## config.mk

```make
export PLATFORM = ihp-sg13g2
export DESIGN_NAME = round_key_sequencer
export DESIGN_NICKNAME = d
export VERILOG_FILES = /design/src/rtl/key_sched_pkg.sv /design/src/rtl/key_schedule.sv /design/src/rtl/round_key_sequencer.sv
export SDC_FILE = /design/constraint.sdc
export NUM_CORES = 1
export LEC_CHECK = 0
export ABC_AREA = 1
export BUFFER_PORTS_ARGS = -buffer_cell sg13g2_buf_2
export CAP_MARGIN = 20
export CORE_UTILIZATION = 40
export DETAILED_ROUTE_END_ITERATION = 8
export GPL_TIMING_DRIVEN = 0
export MAX_ROUTING_LAYER = Metal4
export PLACE_DENSITY = 0.68
export SLEW_MARGIN = 25
export SYNTH_ARGS = -nofsm -noshare
export SYNTH_HDL_FRONTEND = slang
export SYNTH_SLANG_ARGS = --single-unit
```

## constraint.sdc

```tcl
create_clock -name clk -period 1.3 [get_ports clk]
set_input_delay 0.13 -clock clk [delete_from_list [all_inputs] [get_ports clk]]
set_output_delay 0.13 -clock clk [all_outputs]
set_load 0.005 [all_outputs]
```

## src/rtl/key_sched_pkg.sv

```systemverilog
// Shared widths and state encoding for the round-key sequencer and its key schedule.
package key_sched_pkg;

    localparam int KEY_W      = 32;
    localparam int RK_W       = 8;
    localparam int NUM_ROUNDS = 4;
    localparam int IDX_W      = 2;

    typedef enum logic [1:0] {
        EMPTY  = 2'd0,
        LOADED = 2'd1,
        ISSUE  = 2'd2
    } rks_state_t;

endpackage

```

## src/rtl/key_schedule.sv

```systemverilog
// Expands a 32-bit cipher key into four 8-bit round keys K0..K3 (purely combinational).
module key_schedule
    import key_sched_pkg::*;
(
    input  logic [KEY_W-1:0]                 key,
    output logic [NUM_ROUNDS-1:0][RK_W-1:0]  rks
);

    // Each round key is a byte window at a nibble offset; K3 wraps the top and bottom nibbles.
    assign rks[0] = key[11:4];
    assign rks[1] = key[19:12];
    assign rks[2] = key[27:20];
    assign rks[3] = {key[31:28], key[3:0]};

endmodule

```

## src/rtl/round_key_sequencer.sv

```systemverilog
// Stores the scheduled round keys of one cipher key and issues them one per handshake,
// K0..K3 for encryption and K3..K0 for decryption.
module round_key_sequencer
    import key_sched_pkg::*;
#(
    parameter bit ZEROIZE = 1'b0
) (
    input  logic              clk,
    input  logic              reset,
    input  logic              key_valid,
    input  logic [KEY_W-1:0]  key,
    output logic              key_ready,
    input  logic              start,
    input  logic              decrypt,
    output logic              rk_valid,
    input  logic              rk_ready,
    output logic [RK_W-1:0]   rk,
    output logic [IDX_W-1:0]  rk_idx,
    output logic              rk_last,
    output logic              done,
    output logic              err
);

    localparam logic [IDX_W-1:0] LAST_SLOT = IDX_W'(NUM_ROUNDS - 1);

    rks_state_t                      state;
    logic [IDX_W-1:0]                slot;
    logic                            dec;
    logic [RK_W-1:0]                 rk_store [NUM_ROUNDS];
    logic [NUM_ROUNDS-1:0][RK_W-1:0] sched;

    logic             issuing;
    logic             load;
    logic             start_ok;
    logic             transfer;
    logic             final_xfer;
    logic [IDX_W-1:0] cur_idx;

    key_schedule u_key_schedule (
        .key (key),
        .rks (sched)
    );

    assign issuing    = (state == ISSUE);
    assign load       = key_valid & ~issuing;
    // A start from EMPTY is only legal when a key arrives in the same cycle.
    assign start_ok   = start & ((state == LOADED) | ((state == EMPTY) & key_valid));
    assign transfer   = issuing & rk_ready;
    assign final_xfer = transfer & (slot == LAST_SLOT);
    // Reversing a 2-bit slot number is its bitwise complement (3 - s).
    assign cur_idx    = dec ? ~slot : slot;

    assign key_ready  = ~issuing;
    assign rk_valid   = issuing;
    assign rk_idx     = issuing ? cur_idx : '0;
    assign rk         = issuing ? rk_store[cur_idx] : '0;
    assign rk_last    = issuing & (slot == LAST_SLOT);

    always_ff @(posedge clk) begin
        if (reset) begin
            state <= EMPTY;
            slot  <= '0;
            dec   <= 1'b0;
            done  <= 1'b0;
            err   <= 1'b0;
            for (int i = 0; i < NUM_ROUNDS; i++) begin
                rk_store[i] <= '0;
            end
        end else begin
            done <= final_xfer;
            err  <= start & ~start_ok;

            if (load) begin
                for (int i = 0; i < NUM_ROUNDS; i++) begin
                    rk_store[i] <= sched[i];
                end
            end

            case (state)
                EMPTY, LOADED: begin
                    if (start_ok) begin
                        state <= ISSUE;
                        slot  <= '0;
                        dec   <= decrypt;
                    end else if (load) begin
                        state <= LOADED;
                    end
                end
                ISSUE: begin
                    if (transfer) begin
                        if (slot == LAST_SLOT) begin
                            if (ZEROIZE) begin
                                state <= EMPTY;
                                for (int i = 0; i < NUM_ROUNDS; i++) begin
                                    rk_store[i] <= '0;
                                end
                            end else begin
                                state <= LOADED;
                            end
                        end else begin
                            slot <= slot + 1'b1;
                        end
                    end
                end
                default: state <= EMPTY;
            endcase
        end
    end

endmodule

```

## After elaboration in Yosys (flattened, before gate mapping)

Memory sizes are Yosys's and may differ from the RTL's.
Cells that the tools add are included.

- Add/subtract/negate cells: 1
- Multipliers: 0
- Divide/modulo/power cells: 0
- $lt $le $gt $ge: 0
- Eq/ne operators: 8
- Shifts and indexed selects: 0
- Multiplexer cells: 21
- Bitwise gates (word level): 15
- Reduce and logical (&&, ||, !) cells: 6

Operators by type and width:

| cell | count |
|---|---|
| 8-bit 2-to-1 mux | 5 |
| 2-bit 2-to-1 mux | 9 |
| 2-bit one-hot mux with 2 select lines | 2 |
| 1-bit AND | 7 |
| 1-bit 2-to-1 mux | 5 |
| 1-bit OR | 5 |
| 2-bit equality test, second input constant | 2 |
| 2-bit by 1-bit inequality test with 1-bit output, second input constant | 2 |
| 2-bit inequality test, second input constant | 2 |
| 4-bit AND reduction | 1 |
| 3-bit inequality test, second input constant | 1 |
| 3-bit AND reduction | 1 |
| 2-bit by 1-bit adder with 2-bit output, second input constant | 1 |
| 2-bit by 1-bit equality test with 1-bit output, second input constant | 1 |
| 2-bit logical NOT | 1 |
| 1-bit inverter | 2 |
| 2-bit inverter | 1 |
| 2-bit AND reduction | 1 |
| 2-bit nonzero test | 1 |
| 2-bit OR reduction | 1 |

- Register bits: 7
- Latch bits: 0
- RAM bits: 32
- Memory bits (read-only): 0
- Input port bits: 38
- Output and inout port bits: 15
- Word-level logic and storage cells: 57
- Memories kept: 1

Memory list:

| name | depth | width | read ports | clocked after memory_dff | wr ports | line | source |
|---|---|---|---|---|---|---|---|
| rk_store | 4 | 8 | 1 | 0 | 4 | round_key_sequencer.sv:29 | `logic [RK_W-1:0] rk_store [NUM_ROUNDS];` |

## Depth between registers and ports, before layout

Gate-level depths: netlist of the first run.

- Depth after elaboration: 7
- Gate-level depth with buffers: 8
- Depth with buffers taken out: 8

## Hierarchy

Synthesis of the first run repeated with hierarchy kept, for this count alone.

- Cell total of the unflattened synthesis: 274
- Area total of the unflattened synthesis: 3,779.4 um^2

By module, submodules not included:

| module | instances | cells each | area each (um^2) | sequential area each (um^2) |
|---|---|---|---|---|
| round_key_sequencer | 1 | 242 | 3,547.1 | 1,910.6 |
| key_schedule | 1 | 32 | 232.2 | 0.0 |

## Least setup slack after synthesis of the first run

OpenSTA, ideal clock, no wires.

- Kind: reg-to-reg
- Start point: register state[1]
- End point: memory rk_store[0][0]
- Library setup time: 126 ps
- Arrival time: 712 ps
- Required time: 1,174 ps
- Slack: 462 ps
- Cell stages (with the launch flop): 8
- Path buffers: 1
- Period minus slack after synthesis: 838 ps
- Cell sequence: dfrbpq_1 -> inv_4 -> nor2_2 -> inv_4 -> nand2_2 -> nand2_2 -> buf_8 -> o21ai_1

RTL lines:

| item | line | source |
|---|---|---|
| start, declared | round_key_sequencer.sv:26 | `rks_state_t state;` |
| start signal, assigned | round_key_sequencer.sv:61 | `state <= EMPTY;` |
| start signal, assigned | round_key_sequencer.sv:82 | `state <= ISSUE;` |
| start signal, assigned | round_key_sequencer.sv:86 | `state <= LOADED;` |
| end, declared | round_key_sequencer.sv:29 |  |

## Worst setup path in the final report of the first run

- Start point: register slot[0]
- End point: output rk[2]

- Longest elaborated chain between the ends: 4

RTL lines:

| item | line | source |
|---|---|---|
| start, declared | round_key_sequencer.sv:27 | `logic [IDX_W-1:0] slot;` |
| start signal, assigned | round_key_sequencer.sv:101 | `slot <= slot + 1'b1;` |
| 2-bit inverter | round_key_sequencer.sv:51 | `assign cur_idx = dec ? ~slot : slot;` |
| 2-bit 2-to-1 mux * | round_key_sequencer.sv:51 |  |
| memory read 4 x 8 bit * | - |  |
| 8-bit 2-to-1 mux * | round_key_sequencer.sv:56 | `assign rk = issuing ? rk_store[cur_idx] : '0;` |
| end, declared | round_key_sequencer.sv:17 | `output logic [RK_W-1:0] rk,` |

Every way passes the cells marked *; elsewhere a longest branch is shown, timed or not.

==> results.toml, run 1 <==
[worst_setup_path]
start_kind = "register"
critPathCaptureType = "primary output"
worst_ep_arrival_time_ns = 1.13
ff2ff_setup_slack_ns = 0.13
critical_path_peak_fanout = 8
worstSetupPathType = "register to primary output"
crit_required_ns = 1.17

[floorplanning]
core_region_area_sq_um = 8490
start_util_pct = 41.8
die_y_um = 129
num_rows = 24
tapCellCount = 0
die_area_sq_um = 16700
die_w_um = 129
io_pins = 53

[layout]
fillers = 513
area_growth_pct = 35.5
final_area_sq_um = 4810
layout-drive-gt1-share_pct = 25.7
diodes = 0
layout.nets = 413

[global_routing]
grt_pass1_wl_mm = 11.6
antenna_found_initial = 0
metal4_usage_pct = 0.259
grt_usage_pct = 9.07
busiest_layer = "Metal2"
grt_max_degree = 9
grt_overflow = 0
metal2_usage_pct = 16.4
gr-usage-metal3_pct = 10.2
grt_pass1_vias = 1859

[power]
ir_drop_mv = 6.82
p_leak_nw = 250
p_per_area_nw_per_um2 = 552

[timing]
setup-violations-final = 0
finalHoldViolCount = 0
clock_skew_ns = 0.00327
max_freq_mhz = 791
drv_fanout = 0
relSlewSlack_pct = 91.5
worst_slew_pin_slew_ns = 0.214
slew_viol_final = 0
finalCriticalPeriod_ns = 1.26
rsz0062_at_grt = "true"
layout_setup_ws_ns = 0.0364
fin_crit_sh_pct = 97.2

[flow_run]
drv_cap = 0

[clock_tree]
clkTransAtPathRegs_ns = 0.04
cts_tree = "built"
postCtsHoldBufs = 0
cts.sinks = 39
cts_root_buffer = "buf_4"
htree_levels = 3
cts_inserted_buffers = 9
clk_latency_ns = 0.23
clk_path_buf_depth = 2

[logic_synthesis]
syn-cell-area_sq_um = 3550
ys_seq_area_share_pct = 53.9
ys_seq_elements = 39
synth_commonest_cells = "nand2_1 (78), dfrbpq_1 (39), inv_1 (38)"
synth_area_leaders = "dfrbpq_1 (54%), nand2_1 (16%), o21ai_1 (8.4%), inv_1 (5.8%), nand3_1 (5.1%)"
yosysMostFrequentCell = "nand2_1"
ys_types = 19
synth_warnings = 1
synth_flop_cell = "dfrbpq_1"
synth_top_area_cell = "dfrbpq_1"
synthDominantCellAreaShare_pct = 53.9
avgSynthCellArea_sq_um = 14.7
synthesis.instances = 242

[run_status]
status = "finished clean"

[place]
placed_cell_area_sq_um = 4360
place_congestion = 0.622
dp_hpwl_mm = 5.92
portBuffers = 52
pre_cts_slack_ns = -0.0971

[drt]
wl_mm = 7.71
drtAntennaViolNets = 0
wl_per_cell_um = 20.6
route.vias.total = 1821
drt_iter0_markers = 86
drt_pass1_iterations = 4
drc_errors = 0
routed_via_density = 4.87

[worst_hold_path]
hp-class = "input pin to register"
==> what timing repair did <==
action                                 4_1_cts  5_1_grt
setup buffers                                4       21
setup endpoints to repair                    9       11
endpoints found under the hold margin        0        0
pin swaps                                    3       18
gates resized for setup                     13       16
==> routing by layer <==
metal   share of wire [%]  routed length (um)
Metal3                 43                3350
Metal4                1.8                 138
Metal5                  0                   0
Metal2                 55                4230
==> registers in the layout, summed over array words and instances, names as in the netlist <==
name / flops
state: 2
done: 1
rk_store: 32
err: 1
dec: 1
slot: 2
==> path summary, 6_finish.rpt <==
path | from | depth (start not counted) | to
setup reg to reg | state[1] | 8 | rk_store[0][4]
hold / removal | reset | 2 | state[1]
setup / recovery | slot[0] | 9 | rk[2]
hold reg to reg | rk_store[2][1] | 2 | rk_store[2][1]
==> report_power, final <==
group	total [mW]	internal, mW	switching (mW)
clock network	0.522	0.256	0.266
logic	0.395	0.183	0.212
registers	1.74	1.72	0.0158
==> cell families (layout without fill, tap and decap cells) <==
logic type / Yosys count / count (layout) / synth area share, %
flops: 39 / 39 / 53.9
other cells: 1 / 39 / 0.205
xor+xnor: 1 / 1 / 0.409
buf+inv: 49 / 143 / 10.3
compound gates: 39 / 39 / 10.0
simple gates: 113 / 113 / 25.2
==> through the flow <==
stage	cells	util [%]	hold WS, ns	total power, mW	TNS, ns
final	374	56.6	0.0622	2.65	0
after global routing	374	56.6	0.0388	2.77	-0.336
after CTS	355	53.9	0.0530	2.61	0
after global placement	332	50.6	0.289	2.04	0
after detailed placement	341	51.3	0.295	2.06	-0.485
after floorplan	280	-	0.183	1.94	0
==> critical path: stages (launching register included) <==
cell and delay, ns:
dfrbpq_2 0.22, inv_4 0.04, nand2_2 0.04, nand2_2 0.14
buf_8 0.13, buf_16 0.08, nand2_2 0.03, nand3_1 0.11
nand2_1 0.06, buf_2 0.08
==> final cells by class <==
| type | count | area (sq um) | area share, % |
|---|---|---|---|
| Buffer | 7 | 122 | 2.53 |
| Clock buffer | 9 | 131 | 2.72 |
| Clock inverter | 1 | 5.44 | 0.113 |
| Inverter | 41 | 247 | 5.13 |
| Multi-Input combinational cell | 153 | 1290 | 26.9 |
| Sequential cell | 39 | 1920 | 39.9 |
| Tie cell | 39 | 283 | 5.89 |
| Timing Repair Buffer | 85 | 811 | 16.9 |
==> placed cells by master (no fill, tap or decap), types with 4 or more instances in the layout <==
cell | Yosys | layout
a21oi_1 | 5 | 5
inv_1 | 38 | 37
o21ai_1 | 33 | 33
nand3_1 | 20 | 20
buf_2 | 3 | 55
nand2_2 | 3 | 11
buf_8 | 3 | 5
inv_4 | 3 | 4
tiehi | 1 | 39
nand2_1 | 78 | 70
dfrbpq_1 | 39 | 36
buf_4 | 2 | 10
nor2_2 | 5 | 5
buf_1 | 0 | 29
Power figures use the tool's default switching activity.
==> run 2: changes to the inputs <==
--- a/config.mk
+++ b/config.mk
@@ -12,7 +12,6 @@
 export DETAILED_ROUTE_END_ITERATION = 8
 export GPL_TIMING_DRIVEN = 0
 export MAX_ROUTING_LAYER = Metal4
-export PLACE_DENSITY = 0.68
 export SLEW_MARGIN = 25
 export SYNTH_ARGS = -nofsm -noshare
 export SYNTH_HDL_FRONTEND = slang
==> constraint.sdc (replaced) <==
create_clock -name clk -period 1.3 [get_ports clk]
set_input_delay 0.26 -clock clk [delete_from_list [all_inputs] [get_ports clk]]
set_output_delay 0.26 -clock clk [all_outputs]
set_load 0.005 [all_outputs]
==> run 2 against run 1 <==
Effect of this change: the flow now finishes with violations (negative setup slack); clock power is essentially flat; clock skew grew 0.0021 ns; combinational power grew 4%; wire length grew 3.7%; first-iteration DRC count grew 24%; critical path depth is the same; cell area grew 2.0%; sequential power is essentially flat; global-route usage grew 0.67 points; sequential share of layout area shrank 0.77 points; sequential cell count is the same; largest cell class unchanged; highest routed layer unchanged.
==> results.toml, run 2 (synthesis results as in run 1) <==
[floorplanning]
start_util_pct = 41.8
core_region_area_sq_um = 8490
die_y_um = 129
io_pins = 53
tapCellCount = 0
die_w_um = 129
die_area_sq_um = 16700
num_rows = 24

[drt]
drc_errors = 0
drt_pass1_iterations = 4
wl_per_cell_um = 20.9
drt_iter0_markers = 107
routed_via_density = 4.95
route.vias.total = 1896
drtAntennaViolNets = 0
wl_mm = 8.00

[timing]
finalCriticalPeriod_ns = 1.38
layout_setup_ws_ns = -0.0782
rsz0062_at_grt = "true"
whs_ns = 0.189
finalHoldViolCount = 0
clock_skew_ns = 0.00532
drv_fanout = 0
setup-violations-final = 9
max_freq_mhz = 726
fin_crit_sh_pct = 106
relSlewSlack_pct = 92.0
worst_slew_pin_slew_ns = 0.200
slew_viol_final = 0

[run_status]
status = "finished with violations"
violations = "negative setup slack"

[worst_setup_path]
r2r_start = "slot[0]"
ff2ff_setup_slack_ns = -0.02
critPathCaptureType = "primary output"
start_kind = "register"
crit_required_ns = 1.04
critical_path_peak_fanout = 8
worstSetupPathType = "register to primary output"
worst_ep_arrival_time_ns = 1.12
timing.rr.end = "slot[0]"
r2r_cells = 15

[layout]
final_area_sq_um = 4900
area_growth_pct = 38.2
layout.nets = 422
final_common_cell = "nand2_1"
largest_register_ff_count = 32
top_register = "rk_store"
diodes = 0
layout-drive-gt1-share_pct = 26.4
top_regs = "rk_store: 32 flops, slot: 2 flops, state: 2 flops"
final_cell_mix = "nand2_1 (72), buf_2 (60), tiehi (39), inv_1 (37), dfrbpq_1 (36)"

[power]
power_mw = 2.67
p_leak_nw = 248
p_per_area_nw_per_um2 = 545
ir_drop_mv = 8.49

[clock_tree]
cts.sinks = 39
clkTransAtPathRegs_ns = 0.04
clk_latency_ns = 0.23
htree_levels = 3
cts_root_buffer = "buf_4"
cts_inserted_buffers = 9
cts_tree = "built"
clk_path_buf_depth = 2

[global_routing]
grt_pass1_vias = 2001
grt_usage_pct = 9.74
grt_max_degree = 9
grt_overflow = 0
antenna_found_initial = 0
grt_pass1_wl_mm = 12.4

[place]
dp_hpwl_mm = 5.88
placed_cell_area_sq_um = 4360
portBuffers = 52
place_congestion = 0.620

[worst_hold_path]
hp-class = "input pin to register"
hold_path_depth = 3
min_from = "key[16]"
whs_endpoint = "rk_store[1][4]"

[flow_run]
drv_cap = 0
==> run 2: what timing repair did <==
item | CTS | global route
endpoints found under the setup margin | 9 | 11
setup buffers | 32 | 4
gates resized for setup | 25 | 4
hold buffers | 0 | 0
pin swaps | 21 | 17
==> run 2: worst max path at each step <==
| stage | start | endpoint | slack [ns] |
|---|---|---|---|
| 2_1_floorplan | dec | rk[5] | 0.34 |
| 3_3_place_gp | slot[0] | rk[0] | 0.05 |
| 3_5_place_dp | slot[0] | rk[1] | -0.21 |
| 4_1_cts | slot[0] | rk[1] | -0.06 |
| 5_1_grt | dec | rk[3] | -0.18 |
| 6_report | dec | rk[1] | -0.08 |
==> run 2: layer usage <==
layer   GRT usage, %  up-vias  wire, um
Metal3          10.4       42      3470
Metal5             -        -         0
Metal2          18.6      826      4340
Metal4             0        0       200
Metal1             -     1028         -
==> run 2: area by class of cell <==
class | count | area [sq um]
tie cells | 39 | 283
flip-flops and latches | 39 | 1920
clock buffers | 9 | 131
clock inverters | 1 | 5.44
repair buffers | 94 | 889
fillers | 500 | 3590
plain buffers | 7 | 143
inverters | 41 | 243
multi-input cells | 153 | 1290
==> run 2: per-stage QoR <==
stage	TNS, ns	util (%)	setup slack (ns)	instances
2_1_floorplan	0	-	0.337	280
3_3_place_gp	0	50.6	0.0524	332
3_5_place_dp	-1.23	51.3	-0.213	341
4_1_cts	-0.414	57.2	-0.0644	382
5_1_grt	-1.32	57.7	-0.177	383
6_report	-0.454	57.7	-0.0782	383
==> run 2: where the power goes <==
group | total [mW] | switching, mW | internal (mW)
registers | 1.73 | 0.0161 | 1.72
clock network | 0.524 | 0.268 | 0.256
logic | 0.410 | 0.215 | 0.196
total | 2.67 | 0.499 | 2.17
==> run 2: critical path: stages (launching register included) <==
cell      delay (ns)
dfrbpq_2        0.22
nand2_2         0.08
nand2_2         0.07
buf_8           0.09
inv_4           0.04
buf_8           0.08
nand2_1         0.03
nand3_1         0.11
nand2_1         0.07
buf_2           0.08
